**config.mk**
```make
export PLATFORM = asap7
export DESIGN_NAME = mandel_scanner
export DESIGN_NICKNAME = d
export VERILOG_FILES = /design/src/rtl/mandel_pkg.sv /design/src/rtl/mandel_coord_gen.sv /design/src/rtl/mandel_scanner.sv
export SDC_FILE = /design/constraint.sdc
export NUM_CORES = 1
export LEC_CHECK = 0
export BUFFER_PORTS_ARGS = -buffer_cell BUFx4_ASAP7_75t_R
export CAP_MARGIN = 20
export CORE_AREA = 3 3 14 14.2
export CORNER = BC
export DETAILED_ROUTE_END_ITERATION = 6
export DIE_AREA = 0 0 17 17.2
export PLACE_DENSITY_LB_ADDON = 0.1
export SLEW_MARGIN = 20
export SYNTH_ARGS = -nofsm -noshare
export SYNTH_HDL_FRONTEND = slang
export SYNTH_SLANG_ARGS = --single-unit
```
**constraint.sdc**
```tcl
# times in ps, capacitances in fF
create_clock -name Clk -period 310 [get_ports Clk]
set_input_delay 31 -clock Clk [delete_from_list [all_inputs] [get_ports Clk]]
set_output_delay 31 -clock Clk [all_outputs]
set_load 10 [all_outputs]
```
**src/rtl/mandel_pkg.sv**
```systemverilog
// Shared definitions for the Mandelbrot pixel scanner: Q4.12 coordinate
// format, iteration-count width and the scanner state encoding.
package mandel_pkg;

    localparam int COORD_W   = 16;
    localparam int FRAC_BITS = 12;
    localparam int ITER_W    = 8;

    // Count written for a pixel whose engine never answered (treated as inside the set).
    localparam logic [ITER_W-1:0] NOESCAPE_COUNT = 8'hFF;

    typedef logic signed [COORD_W-1:0] coord_t;

    typedef enum logic [2:0] {
        IDLE,
        ISSUE,
        WAIT,
        WRITE,
        DONE
    } scan_state_e;

endpackage

```
**src/rtl/mandel_coord_gen.sv**
```systemverilog
// Raster coordinate generator: column/row counters plus incremental Q4.12
// accumulators for the real and imaginary parts. No multiplier; every
// addition wraps in 16-bit two's complement.
module mandel_coord_gen
    import mandel_pkg::*;
#(
    parameter int     COLS    = 640,
    parameter int     ROWS    = 480,
    parameter coord_t X_START = 16'hE000,
    parameter coord_t Y_START = 16'hF000,
    parameter coord_t STEP    = 16'h0013
) (
    input  logic   clk_i,
    input  logic   rst_ni,
    input  logic   load_i,
    input  logic   adv_i,
    output coord_t x_o,
    output coord_t y_o,
    output logic   last_o
);

    localparam int COL_W = (COLS > 1) ? $clog2(COLS) : 1;
    localparam int ROW_W = (ROWS > 1) ? $clog2(ROWS) : 1;
    localparam logic [COL_W-1:0] COL_LAST = COL_W'(COLS - 1);
    localparam logic [ROW_W-1:0] ROW_LAST = ROW_W'(ROWS - 1);

    logic [COL_W-1:0] col_q, col_d;
    logic [ROW_W-1:0] row_q, row_d;
    coord_t           x_q, x_d;
    coord_t           y_q, y_d;

    // Next position: restart at the frame origin on load, otherwise step
    // along the row and wrap to the next row at its end.
    always_comb begin
        col_d = col_q;
        row_d = row_q;
        x_d   = x_q;
        y_d   = y_q;
        if (load_i) begin
            col_d = '0;
            row_d = '0;
            x_d   = X_START;
            y_d   = Y_START;
        end else if (adv_i) begin
            if (col_q == COL_LAST) begin
                col_d = '0;
                x_d   = X_START;
                row_d = row_q + ROW_W'(1);
                y_d   = y_q + STEP;
            end else begin
                col_d = col_q + COL_W'(1);
                x_d   = x_q + STEP;
            end
        end
    end

    // Position registers; cleared by reset so the request bus reads zero.
    always_ff @(posedge clk_i or negedge rst_ni) begin
        if (!rst_ni) begin
            col_q <= '0;
            row_q <= '0;
            x_q   <= '0;
            y_q   <= '0;
        end else begin
            col_q <= col_d;
            row_q <= row_d;
            x_q   <= x_d;
            y_q   <= y_d;
        end
    end

    assign x_o    = x_q;
    assign y_o    = y_q;
    assign last_o = (col_q == COL_LAST) && (row_q == ROW_LAST);

endmodule

```
**src/rtl/mandel_scanner.sv**
```systemverilog
// Pixel-scan sequencer for the Mandelbrot iteration engine. Issues one
// coordinate per pixel in raster order over a valid/ready channel, waits
// for the iteration count and writes it to the frame buffer at row*COLS+col.
// Optional: define MANDEL_TIMEOUT_EN to bound the wait for an engine result
// (TIMEOUT cycles); a timed-out pixel is written as NOESCAPE_COUNT and the
// sticky timeout_flag output is raised.
module mandel_scanner
    import mandel_pkg::*;
#(
    parameter int     COLS    = 640,
    parameter int     ROWS    = 480,
    parameter int     ADDR_W  = 19,
    parameter coord_t X_START = 16'hE000,
    parameter coord_t Y_START = 16'hF000,
    parameter coord_t STEP    = 16'h0013
`ifdef MANDEL_TIMEOUT_EN
    ,
    parameter int     TIMEOUT = 1023
`endif
) (
    input  logic               Clk,
    input  logic               Rst_n,
    input  logic               start,
    output logic               busy,
    output logic               done,
    output logic               req_valid,
    input  logic               req_ready,
    output logic [COORD_W-1:0] req_x,
    output logic [COORD_W-1:0] req_y,
    input  logic               res_valid,
    input  logic [ITER_W-1:0]  res_count,
    output logic               wr_en,
    output logic [ADDR_W-1:0]  wr_addr,
    output logic [ITER_W-1:0]  wr_data
`ifdef MANDEL_TIMEOUT_EN
    ,
    output logic               timeout_flag
`endif
);

    scan_state_e       state_q, state_d;
    logic [ADDR_W-1:0] addr_q, addr_d;
    logic [ITER_W-1:0] count_q, count_d;
    logic              coord_load;
    logic              coord_adv;
    logic              coord_last;
    coord_t            cur_x;
    coord_t            cur_y;

`ifdef MANDEL_TIMEOUT_EN
    localparam int TO_W = $clog2(TIMEOUT + 1);
    localparam logic [TO_W-1:0] TO_LAST = TO_W'(TIMEOUT - 1);

    logic [TO_W-1:0] to_cnt_q, to_cnt_d;
    logic            to_flag_q, to_flag_d;
    logic            to_fire;

    // Final WAIT cycle reached with no result from the engine.
    assign to_fire = (state_q == WAIT) && !res_valid && (to_cnt_q == TO_LAST);
`endif

    mandel_coord_gen #(
        .COLS    (COLS),
        .ROWS    (ROWS),
        .X_START (X_START),
        .Y_START (Y_START),
        .STEP    (STEP)
    ) u_coord (
        .clk_i  (Clk),
        .rst_ni (Rst_n),
        .load_i (coord_load),
        .adv_i  (coord_adv),
        .x_o    (cur_x),
        .y_o    (cur_y),
        .last_o (coord_last)
    );

    // Scanner sequencing: one request outstanding, one write per pixel.
    always_comb begin
        state_d    = state_q;
        addr_d     = addr_q;
        count_d    = count_q;
        coord_load = 1'b0;
        coord_adv  = 1'b0;
        case (state_q)
            IDLE: begin
                if (start) begin
                    coord_load = 1'b1;
                    addr_d     = '0;
                    state_d    = ISSUE;
                end
            end
            ISSUE: begin
                if (req_ready) begin
                    state_d = WAIT;
                end
            end
            WAIT: begin
                if (res_valid) begin
                    count_d = res_count;
                    state_d = WRITE;
                end
`ifdef MANDEL_TIMEOUT_EN
                else if (to_fire) begin
                    count_d = NOESCAPE_COUNT;
                    state_d = WRITE;
                end
`endif
            end
            WRITE: begin
                addr_d = addr_q + ADDR_W'(1);
                if (coord_last) begin
                    state_d = DONE;
                end else begin
                    coord_adv = 1'b1;
                    state_d   = ISSUE;
                end
            end
            DONE: begin
                state_d = IDLE;
            end
            default: begin
                state_d = IDLE;
            end
        endcase
    end

    // State, write address and captured iteration count.
    always_ff @(posedge Clk or negedge Rst_n) begin
        if (!Rst_n) begin
            state_q <= IDLE;
            addr_q  <= '0;
            count_q <= '0;
        end else begin
            state_q <= state_d;
            addr_q  <= addr_d;
            count_q <= count_d;
        end
    end

`ifdef MANDEL_TIMEOUT_EN
    // Wait-cycle counter restarts each WAIT visit; flag is sticky until the next accepted start.
    always_comb begin
        to_cnt_d  = (state_q == WAIT) ? to_cnt_q + TO_W'(1) : '0;
        to_flag_d = to_flag_q;
        if ((state_q == IDLE) && start) begin
            to_flag_d = 1'b0;
        end else if (to_fire) begin
            to_flag_d = 1'b1;
        end
    end

    // Timeout counter and sticky flag registers.
    always_ff @(posedge Clk or negedge Rst_n) begin
        if (!Rst_n) begin
            to_cnt_q  <= '0;
            to_flag_q <= 1'b0;
        end else begin
            to_cnt_q  <= to_cnt_d;
            to_flag_q <= to_flag_d;
        end
    end

    assign timeout_flag = to_flag_q;
`endif

    assign busy      = (state_q != IDLE);
    assign done      = (state_q == DONE);
    assign req_valid = (state_q == ISSUE);
    assign wr_en     = (state_q == WRITE);
    assign req_x     = cur_x;
    assign req_y     = cur_y;
    assign wr_addr   = addr_q;
    assign wr_data   = count_q;

endmodule

```
==> results of run 1 <==
## flip-flops by register name (all words and copies together) (netlist names)
register	flops
state_q	3
u_coord.col_q	10
u_coord.row_q	9
u_coord.x_o	16
u_coord.y_o	16
wr_addr	19
wr_data	8
## synth_stat cells, drive strengths merged
master,number
OR3,25
OR4,13
AND4,9
INV,83
OA21,23
AND5,2
DFFASRHQN,81
TIEHI,1
NOR3,2
AOI211,3
AOI21,13
NAND2,14
XNOR2,5
OR2,10
OAI22,3
OAI21,20
AO32,4
AO21,55
OR5,9
AO211,4
OA211,16
NOR2,27
AO221,1
BUF,25
AND2,17
OA22,2
AND3,33
## worst paths after layout
kind | cells after the start | end | startpoint
setup / recovery | 6 | u_coord.x_o[10]$_DFFE_PN0P_ | u_coord.col_q[0]$_DFFE_PN0P_
hold / removal | 2 | u_coord.x_o[2]$_DFFE_PN0P_ | Rst_n
setup reg to reg | 6 | u_coord.x_o[10]$_DFFE_PN0P_ | u_coord.col_q[0]$_DFFE_PN0P_
hold reg to reg | 1 | u_coord.row_q[7]$_DFFE_PN0P_ | u_coord.row_q[7]$_DFFE_PN0P_
max in group asynchronous | 2 | wr_addr[14]$_DFFE_PN0P_ | Rst_n
min in group Clk | 3 | wr_data[6]$_DFFE_PN0P_ | res_count[6]
## per-layer routing
| metal | track usage [%] | wire length (um) |
|---|---|---|
| M5 | 1.457 | 44 |
| M4 | 2.900 | 183 |
| M3 | 12.19 | 753 |
| M6 | 0 | 0 |
| M7 | 0 | 0 |
| M2 | 12.75 | 494 |
## power groups by stage
| stage | clock (W) | sequential, W | combinational [W] |
|---|---|---|---|
| after floorplan | 0 | 0.000407 | 0.000567 |
| after global placement | 0 | 0.000425 | 0.000694 |
| after detailed placement | 0 | 0.000427 | 0.000700 |
| after CTS | 0.000314 | 0.000418 | 0.000703 |
| after global routing | 0.000325 | 0.000423 | 0.000725 |
| final | 0.000313 | 0.000419 | 0.000698 |
## area by class of cell
class / instances / area [sq um] / share of cell area [%]
Timing Repair Buffer: 91 / 8.981 / 10.83
Clock inverter: 2 / 0.1604 / 0.1934
Tap cell: 80 / 2.333 / 2.813
Inverter: 83 / 3.674 / 4.431
Sequential cell: 81 / 30.71 / 37.03
Multi-Input combinational cell: 310 / 31.49 / 37.98
Clock buffer: 14 / 2.027 / 2.444
Tie cell: 81 / 3.543 / 4.273
## worst max-delay path: cells and delay by family (launching register included)
kind | cells | cell delay, ps
buffers and inverters | 1 | 25
AND/OR/NAND/NOR | 2 | 93
AO/OA/AOI/OAI | 3 | 74
flip-flops | 1 | 57
## cell usage in the layout, fill, tap and decap left out, types with 8 or more instances in the layout
cell type / netlist / routed
DFFASRHQNx1: 81 / 81
OAI21x1: 20 / 20
BUFx4: 0 / 84
OA211x2: 16 / 16
TIEHIx1: 1 / 81
OR4x1: 11 / 11
AND3x1: 33 / 33
NAND2x1: 14 / 14
OR5x1: 9 / 9
AND2x2: 17 / 17
OR3x1: 25 / 25
BUFx2: 18 / 9
NOR2x1: 26 / 26
AO21x1: 55 / 55
OA21x2: 23 / 23
INVx1: 81 / 81
OR2x2: 10 / 10
AOI21x1: 13 / 13
AND4x1: 8 / 8
## metrics by stage
step / instances / area (sq um) / setup WS (ps) / total power (W) / hold WS, ps
floorplan: 580 / 71.66 / 78.15 / 0.0009746 / 14.10
global placement: 717 / 80.07 / 51.48 / 0.001119 / 42.46
detailed placement: 717 / 80.07 / 48.21 / 0.001126 / 43.05
CTS: 739 / 82.70 / 45.65 / 0.001435 / 0.1426
global route: 742 / 82.92 / 37.16 / 0.001473 / 9.160
finish: 742 / 82.92 / 42.75 / 0.001430 / 4.088
## timing repair
action | CTS | global route
setup endpoints to repair | 0 | 0
hold buffers | 6 | 3
hold endpoints to repair | 6 | 5
gates resized for setup | 0 | 0
## logic make-up (layout without fill, tap and decap cells)
logic type | count (synthesis) | after routing
compound gates | 144 | 144
xor+xnor | 5 | 5
buf+inv | 108 | 190
flops | 81 | 81
other cells | 1 | 81
simple gates | 161 | 161
==> metrics.yaml, run 1 <==
finalCriticalPeriod_ps: 267.2
num_vias: 5121
tns_ps: 0
synth_comb_area_leader: "compound AO/OA/AOI/OAI gates"
grt_pass1_wl_mm: 2.337
die_w_um: 17
worst_ep_required_time_ps: 345
nNetsFinal: 670
crit_type: "reg -> reg"
fillers: 657
dpl.hpwl_mm: 1.100
power.internal_w: 0.0007926
ys_seq_area_share_pct: 45.05
dr.pass1.iters: 4
setup_viol: 0
drv_slew: 0
endpoint_kind: "flip-flop"
yosysTopAreaCell: "DFFASRHQNx1"
design.core.area_sq_um: 118.4
p_seq_share_pct: 29.3
critical-path-max-stage-delay_ps: 57
synth-adder-area-share_pct: 0
cap_violations: 0
arrival_ps: 302
utilization_pct: 70.04
combPwrFrac_pct: 48.8
yosys_register_bits: 81
overflow: 0
wire_per_inst_um: 1.988
clock_sinks: 81
yosysUniqueCellTypes: 37
postSynthAreaPerCell_sq_um: 0.1363
p_sw_share_pct: 44.56
hold_viol: 0
finClkSkew_ps: 2.902
netlist.area_leader.share_pct: 45.05
max_freq_mhz: 3742
p_clk_share_pct: 21.9
syn_inst: 500
cts_tree: "built"
n_antenna_cell: 0
tightestPinTransition_ps: 219.7
finalCritPeriodShare_pct: 86.21
slew_headroom_pct: 31.35
io_pins: 76
power_density_nw_per_um2: 17240
syn2layout_area_growth_pct: 21.65
synth-xor-area-share_pct: 1.241
synth_compound_area_share_pct: 22.99
die_h_um: 17.20
drive_above_1_share_pct: 28.25
design.die.area_sq_um: 292.4
leakage_nw: 42.86
power_switching_w: 0.0006371
path_cells: "OR5x1 -> OR4x2 -> OAI21x1 -> BUFx6f -> OA211x2 -> OA21x2"
viasPerCell: 6.902
htreeDepth: 3
clockBufferDepth: 2
gp_congestion: 0.5253
status: "completed"
rsz0062_at_grt: "no"
crit_slowest_cell: "DFFASRHQNx1"
synthTopCellsByArea: "DFFASRHQNx1 45%, AO21x1 7.1%, INVx1 5.2%"
drc: 0
worstSetupStartpointType: "flip-flop"
r2r_slack_ps: 43
grt_pass1_vias: 4743
clock_latency_ps: 48
peakVddDrop_v: 0.01131
grt_max_degree: 82
min_path_type: "in -> async"
wl_mm: 1.475
numCtsBuffers: 9
cp_max_fo: 13
clk_pin_slew_ps: 19
initial_utilization_pct: 57.57
yosysWarnings: 1
netlist_area_sq_um: 68.16
io_buffers: 75
cts_root_buf: "BUFx4"
grt_use_total_pct: 6.018
num_rows: 40
ant_nets: 0
postCtsSetupBuffers: 0
drt_iter0_drc: 128
synthSimpleGateAreaFrac_pct: 21.97
Note: power is estimated with default switching activity, not from simulation.
==> inputs of run 2 (changes only) <==
--- a/config.mk
+++ b/config.mk
@@ -7,12 +7,14 @@
 export LEC_CHECK = 0
 export BUFFER_PORTS_ARGS = -buffer_cell BUFx4_ASAP7_75t_R
 export CAP_MARGIN = 20
-export CORE_AREA = 3 3 14 14.2
+export CORE_AREA = 3 3 13.8 14
 export CORNER = BC
 export DETAILED_ROUTE_END_ITERATION = 6
-export DIE_AREA = 0 0 17 17.2
+export DIE_AREA = 0 0 16.8 17
 export PLACE_DENSITY_LB_ADDON = 0.1
 export SLEW_MARGIN = 20
 export SYNTH_ARGS = -nofsm -noshare
 export SYNTH_HDL_FRONTEND = slang
+export SYNTH_HIERARCHICAL = 1
+export SYNTH_MINIMUM_KEEP_SIZE = 0
 export SYNTH_SLANG_ARGS = --single-unit
==> run 2 against run 1 <==
Net effect:
- the flow now finishes with violations (negative hold slack)
- combinational power down 12%
- register-to-register slack got worse by 37 ps
- cell count shrank 3.5%
- maximum frequency decreased by 12%
- worst setup slack worse by 37 ps
- synthesized cell count down 5.4%
- wire length down 6.4%
==> metrics.yaml, run 2 <==
grt_pass1_vias: 4327  # -8.8%
clock_latency_ps: 48  # about the same
crit_type: "reg -> reg"
synthTopCellsByArea: "DFFASRHQNx1 46%, NOR2x1 5.2%, INVx1 4.9%"
nNetsFinal: 647  # -3.4%
status: "finished with violations"
io_pins: 76  # unchanged
numCtsBuffers: 9  # unchanged
finClkSkew_ps: 3.387  # +0.4852 ps
min_path_type: "in -> async"
endpoint_kind: "flip-flop"
design.die.area_sq_um: 285.6  # -2.3%
clockBufferDepth: 2  # unchanged
clk_pin_slew_ps: 18  # -2 ps
finalCritPeriodShare_pct: 98.25  # +12 points
wl_m2_um: 505  # +2.2%
n_antenna_cell: 0  # unchanged
wire_per_inst_um: 1.927  # -3.0%
largest_reg_flops: 19  # unchanged
htreeDepth: 3  # unchanged
m3_length_um: 656  # -13%
max_freq_mhz: 3283  # -12%
ys.flop_type: "DFFASRHQNx1"
worst_ep_required_time_ps: 344  # about the same
yosysTopAreaCell: "DFFASRHQNx1"
overflow: 0  # unchanged
setup_viol: 0  # unchanged
critical-path-max-stage-delay_ps: 51  # -6 ps
tightestPinTransition_ps: 192.7  # -27.03 ps
synth_most_common_cell: "DFFASRHQNx1"
critPathTopFamily: "simple AND/OR/NAND/NOR gates"
worstSetupStartpointType: "flip-flop"
violations: "negative hold slack"
utilization_pct: 71.27  # +1.2 points
ys_async_sr_fraction_pct: 100.0  # unchanged
peakVddDrop_v: 0.009997  # -12%
drive_above_1_share_pct: 29.62  # +1.4 points
syn_inst: 473  # -5.4%
num_rows: 39  # -2.5%
die_h_um: 17  # -1.2%
wl_mm: 1.380  # -6.4%
viasPerCell: 6.577  # -4.7%
io_buffers: 75  # unchanged
slew_headroom_pct: 39.80  # +8.4 points
power.internal_w: 0.0006987  # -12%
p_sw_share_pct: 45.33  # +0.77 points
crit_buf_inv: 3  # +2
yosys_register_bits: 81  # unchanged
netlist.area_leader.share_pct: 46.42  # +1.4 points
initial_utilization_pct: 58.46  # +0.88 points
design.core.area_sq_um: 113.2  # -4.4%
yosysWarnings: 33  # +32
p_seq_share_pct: 32.2  # +2.9 points
r2r_slack_ps: 5  # -37 ps
final_cell_mix: "84 x BUFx4, 81 x DFFASRHQNx1, 81 x TIEHIx1"
drc: 0  # unchanged
cp_max_fo: 26  # +13
drv_slew: 0  # unchanged
hold_viol: 1  # +1
dpl.hpwl_mm: 1.043  # -5.2%
crit_slowest_cell: "DFFASRHQNx1"
p_clk_share_pct: 19.5  # -2.4 points
power_density_nw_per_um2: 15850  # -8.1%
combPwrFrac_pct: 48.2  # -0.6 points
cap_violations: 0  # unchanged
ant_nets: 0  # unchanged
postSynthAreaPerCell_sq_um: 0.1398  # +2.6%
arrival_ps: 338  # +36 ps
drt_iter0_drc: 147  # +15%
clock_sinks: 81  # unchanged
holdWs_ps: -1.265  # -5.353 ps
grt_max_degree: 82  # unchanged
cts_root_buf: "BUFx4"
leakage_nw: 42.22  # -1.5%
syn2layout_area_growth_pct: 21.91
grt_use_total_pct: 5.880  # -0.14 points
num_vias: 4709  # -8.0%
yosysUniqueCellTypes: 37  # unchanged
power_w: 0.001278  # -11%
rsz0062_at_grt: "no"
wl_m4_um: 169  # -7.7%
finalCriticalPeriod_ps: 304.6  # +37.31 ps
power_switching_w: 0.0005794  # -9.1%
cts_tree: "built"
gp_congestion: 0.5713  # +8.8%
die_w_um: 16.80  # -1.2%
dr.pass1.iters: 3  # -1
cpMostUsedCell: "OR5x1"
final_common_cell: "BUFx4"
postCtsSetupBuffers: 0  # unchanged
ys_seq_area_share_pct: 46.42  # +1.4 points
tns_ps: 0  # unchanged
path_cells: "OR4x1 -> OR4x1 -> OR5x1 -> INVx1 -> NOR2x1 -> INVx1 -> OR5x1 -> BUFx6f -> OR5x1 -> XNOR2x2 -> AND2x4"
yosys-top-cells-count: "81 x DFFASRHQNx1, 74 x INVx1, 39 x NOR2x1"
netlist_area_sq_um: 66.15  # -3.0%
grt_pass1_wl_mm: 2.217  # -5.1%
[run 2: cell types whose count changed in the layout (fill, tap and decap cells not counted), sizes merged, moves of 7 or more]
cell / previous run / this run
AND2: 17 / 27
AND5: 2 / 9
AO21: 55 / 36
AOI21: 13 / 2
INV: 85 / 77
NOR2: 27 / 39
OA21: 23 / 6
OA211: 16 / 6
OR4: 13 / 21
XNOR2: 5 / 14
XOR2: 0 / 7
[run 2: timing repair]
action	in CTS	in global routing
hold buffers	6	2
resized for setup	0	0
hold endpoints to repair	6	2
setup endpoints to repair	0	0
[run 2: area by class of cell]
cell class	count	area, sq um
clock buffer	13	1.516
clock inverter	2	0.1458
fill	604	32.51
inverter	75	3.310
multi-input combinational	293	29.98
sequential	81	30.71
tap	78	2.274
tie	81	3.543
timing repair buffer	93	9.171
[run 2: power by group through the flow]
stage               registers (W)  logic (W)  clock network (W)
global placement         0.000418   0.000614                  0
finish                   0.000412   0.000616           0.000250
detailed placement       0.000419   0.000618                  0
CTS                      0.000412   0.000621           0.000254
floorplan                0.000405   0.000495                  0
global route             0.000417   0.000641           0.000266
[run 2: path summary, 6_finish.rpt]
path                                                   start                           end  cells after the start
worst max-delay path            u_coord/col_q[0]$_DFFE_PN0P_   u_coord/y_o[10]$_DFFE_PN0P_                     11
worst min-delay path                                   Rst_n        wr_data[1]$_DFFE_PN0P_                      1
worst max register to register  u_coord/col_q[0]$_DFFE_PN0P_   u_coord/y_o[10]$_DFFE_PN0P_                     11
worst min register to register  u_coord/col_q[8]$_DFFE_PN0P_  u_coord/col_q[8]$_DFFE_PN0P_                      1
max in group asynchronous                              Rst_n    u_coord/y_o[6]$_DFFE_PN0P_                      1
min in group Clk                                       start        wr_addr[2]$_DFFE_PN0P_                      3
[run 2: stage by stage]
stage | instance area [sq um] | setup WS, ps | cells
2_1_floorplan | 69.60 | 5.072 | 552
4_1_cts | 80.50 | 13.25 | 714
6_report | 80.64 | 5.438 | 716
5_1_grt | 80.64 | 0.5120 | 716
3_5_place_dp | 78.40 | 15.83 | 693
3_3_place_gp | 78.40 | 21.58 | 693
[run 2: routing by layer]
layer / up-vias / part of all wire [%] / global-route usage (%)
M3: 283 / 48 / 11.26
M6: 0 / 0 / 0
M7: - / 0 / 0
M5: 0 / 3.5 / 1.934
M4: 49 / 12 / 2.960
M2: 2562 / 37 / 12.63
M1: 1815 / - / -
[run 2: cells by family after synthesis]
logic type             Yosys count  synth area share (%)
flip-flops                      81                 46.42
AO/OA/AOI/OAI                   73                 11.81
XOR/XNOR                        21                 5.158
other                            2                0.1322
AND/OR/NAND/NOR                199                 28.34
buffers and inverters           97                 8.133
==> inputs of run 3 (changes only) <==
--- a/config.mk
+++ b/config.mk
@@ -7,10 +7,10 @@
 export LEC_CHECK = 0
 export BUFFER_PORTS_ARGS = -buffer_cell BUFx4_ASAP7_75t_R
 export CAP_MARGIN = 20
-export CORE_AREA = 3 3 13.8 14
+export CORE_AREA = 3 3 14.1 14.3
 export CORNER = BC
 export DETAILED_ROUTE_END_ITERATION = 6
-export DIE_AREA = 0 0 16.8 17
+export DIE_AREA = 0 0 17.1 17.3
 export PLACE_DENSITY_LB_ADDON = 0.1
 export SLEW_MARGIN = 20
 export SYNTH_ARGS = -nofsm -noshare
==> run 3 against run 2 <==
Net effect:
- the flow still finishes with violations (negative hold slack)
- sequential share of layout area shrank 0.055 points
- clock power hardly changed
- first-iteration DRC count shrank 36%
- wire length rose by 0.51%
- register-to-register slack improved by 6 ps
- power barely moved
- non-clock buffer count up 1
- utilization down 3.7 points
- count of clock-buffer cells in the layout unchanged
- critical path type unchanged
- critical endpoint is now u_coord/row_q[4]$_DFFE_PN0P_
- largest cell class unchanged
- largest power group unchanged
==> metrics.yaml, run 3 (synthesis results as in run 2) <==
design.die.area_sq_um: 295.8  # +3.6%
tightestPinTransition_ps: 179.3  # -13.37 ps
postCtsSetupBuffers: 0  # unchanged
peakVddDrop_v: 0.009864  # -1.3%
crit_type: "reg -> reg"
final.setup.worst_slack_ps: 11.30  # +5.859 ps
io_buffers: 75  # unchanged
dpl.cell_count: 696  # +0.43%
die_w_um: 17.10  # +1.8%
ant_nets: 0  # unchanged
finalCritPeriodShare_pct: 96.36  # -1.9 points
grt_pass1_wl_mm: 2.238  # +0.95%
rsz0062_at_grt: "no"
drt_iter0_drc: 94  # -36%
power_density_nw_per_um2: 15830  # -0.10%
gp_congestion: 0.5756  # +0.75%
num_vias: 4738  # +0.62%
finalCriticalPeriod_ps: 298.7  # -5.859 ps
endpoint_kind: "flip-flop"
regArea_sq_um: 30.71  # unchanged
min_path_type: "in -> async"
fillers: 648  # +7.3%
cp_max_fo: 26  # unchanged
num_rows: 40  # +2.6%
dr.pass1.iters: 4  # +1
worstReg2RegStart: "u_coord/col_q[1]$_DFFE_PN0P_"
holdWs_ps: -1.567  # -0.3016 ps
setup_viol: 0  # unchanged
tns_ps: 0  # unchanged
final_cell_mix: "84 x BUFx4, 81 x DFFASRHQNx1, 81 x TIEHIx1"
wire_per_inst_um: 1.929  # about the same
design.core.area_sq_um: 119.6  # +5.7%
overflow: 0  # unchanged
numCtsBuffers: 9  # unchanged
r2r_end: "u_coord/row_q[4]$_DFFE_PN0P_"
nNetsFinal: 648  # +0.15%
cts_tree: "built"
cp-startpoint: "u_coord/col_q[1]$_DFFE_PN0P_"
drive_above_1_share_pct: 29.89  # +0.27 points
clock_sinks: 81  # unchanged
leakage_nw: 42.31  # +0.22%
initial_utilization_pct: 55.33  # -3.1 points
violations: "negative hold slack"
clock_latency_ps: 48  # about the same
finClkSkew_ps: 3.368  # -0.01991 ps
dpl.hpwl_mm: 1.029  # -1.4%
largest_reg_flops: 19  # unchanged
cts_root_buf: "BUFx4"
die_h_um: 17.30  # +1.8%
drc: 0  # unchanged
drv_slew: 0  # unchanged
grt_max_degree: 82  # unchanged
hold_viol: 1  # unchanged
worstSetupStartpointType: "flip-flop"
status: "finished with violations"
cap_violations: 0  # unchanged
max_freq_mhz: 3348  # +2.0%
n_antenna_cell: 0  # unchanged
dp_slack_ps: 10.25  # -5.582 ps
viasPerCell: 6.590  # +0.20%
final_common_cell: "BUFx4"
r2r_cells: 11  # unchanged
crit_path_end: "u_coord/row_q[4]$_DFFE_PN0P_"
io_pins: 76  # unchanged
htreeDepth: 3  # unchanged
grt_use_total_pct: 5.663  # -0.22 points
grt_pass1_vias: 4391  # +1.5%
clockBufferDepth: 2  # unchanged
r2r_slack_ps: 11  # +6 ps
multi_input_area_sq_um: 29.98  # unchanged
syn2layout_area_growth_pct: 22.09
utilization_pct: 67.55  # -3.7 points
clk_pin_slew_ps: 18  # about the same
arrival_ps: 333  # -6 ps
layout.cells.non_filler: 719  # +0.42%
worst_ep_required_time_ps: 344  # about the same
wl_mm: 1.387  # +0.51%
slew_headroom_pct: 43.97  # +4.2 points
run 3: cell type report:
class	instances	area share (%)
Clock buffer	13	1.823
Inverter	75	4.116
Clock inverter	2	0.1805
Timing Repair Buffer	94	11.46
Multi-Input combinational cell	293	37.12
Tap cell	80	2.889
Tie cell	81	4.387
Sequential cell	81	38.02
run 3: metal layers:
metal | routed length [um] | up-vias | track usage [%] | share of wire, %
M6 | 0 | 0 | 0 | 0
M3 | 676 | 250 | 10.83 | 49
M5 | 39 | 0 | 1.672 | 2.8
M4 | 142 | 48 | 2.804 | 10
M2 | 528 | 2623 | 12.33 | 38
M1 | - | 1817 | - | -
M7 | 0 | - | 0 | 0
run 3: timing repair:
| action | CTS | global route |
|---|---|---|
| endpoints found under the setup margin | 0 | 15 |
| hold buffers | 8 | 0 |
| endpoints found under the hold margin | 8 | 0 |
| gates resized for setup | 0 | 1 |
run 3: critical path: stages, from the launching register on:
cell and delay, ps:
DFFASRHQNx1 49, OR4x1 31, OR4x1 26, OR5x1 31, INVx1 13, NOR2x1 17, INVx2 13, OR5x1 18
BUFx6f 21, OR5x1 23, XOR2x2 24, AND2x2 14
run 3: worst min path at each step:
stage / endpoint / cells after the start
4_1_cts: wr_addr[12]$_DFFE_PN0P_ / 3
5_1_grt: wr_data[4]$_DFFE_PN0P_ / 1
2_1_floorplan: state_q[0]$_DFFE_PN0P_ / 0
6_report: wr_data[4]$_DFFE_PN0P_ / 1
3_5_place_dp: u_coord/col_q[8]$_DFFE_PN0P_ / 1
3_3_place_gp: u_coord/col_q[8]$_DFFE_PN0P_ / 1
run 3: where the power goes:
group,switching (W),internal (W)
clock,0.000131,0.000117
sequential,0.0000615,0.000347
combinational,0.000389,0.000233
run 3: stage by stage:
step / cell area, sq um / power [W]
after floorplan: 69.60 / 0.0009000
after global placement: 78.54 / 0.001035
after detailed placement: 78.54 / 0.001040
after CTS: 80.74 / 0.001287
after global routing: 80.76 / 0.001326
final: 80.76 / 0.001279
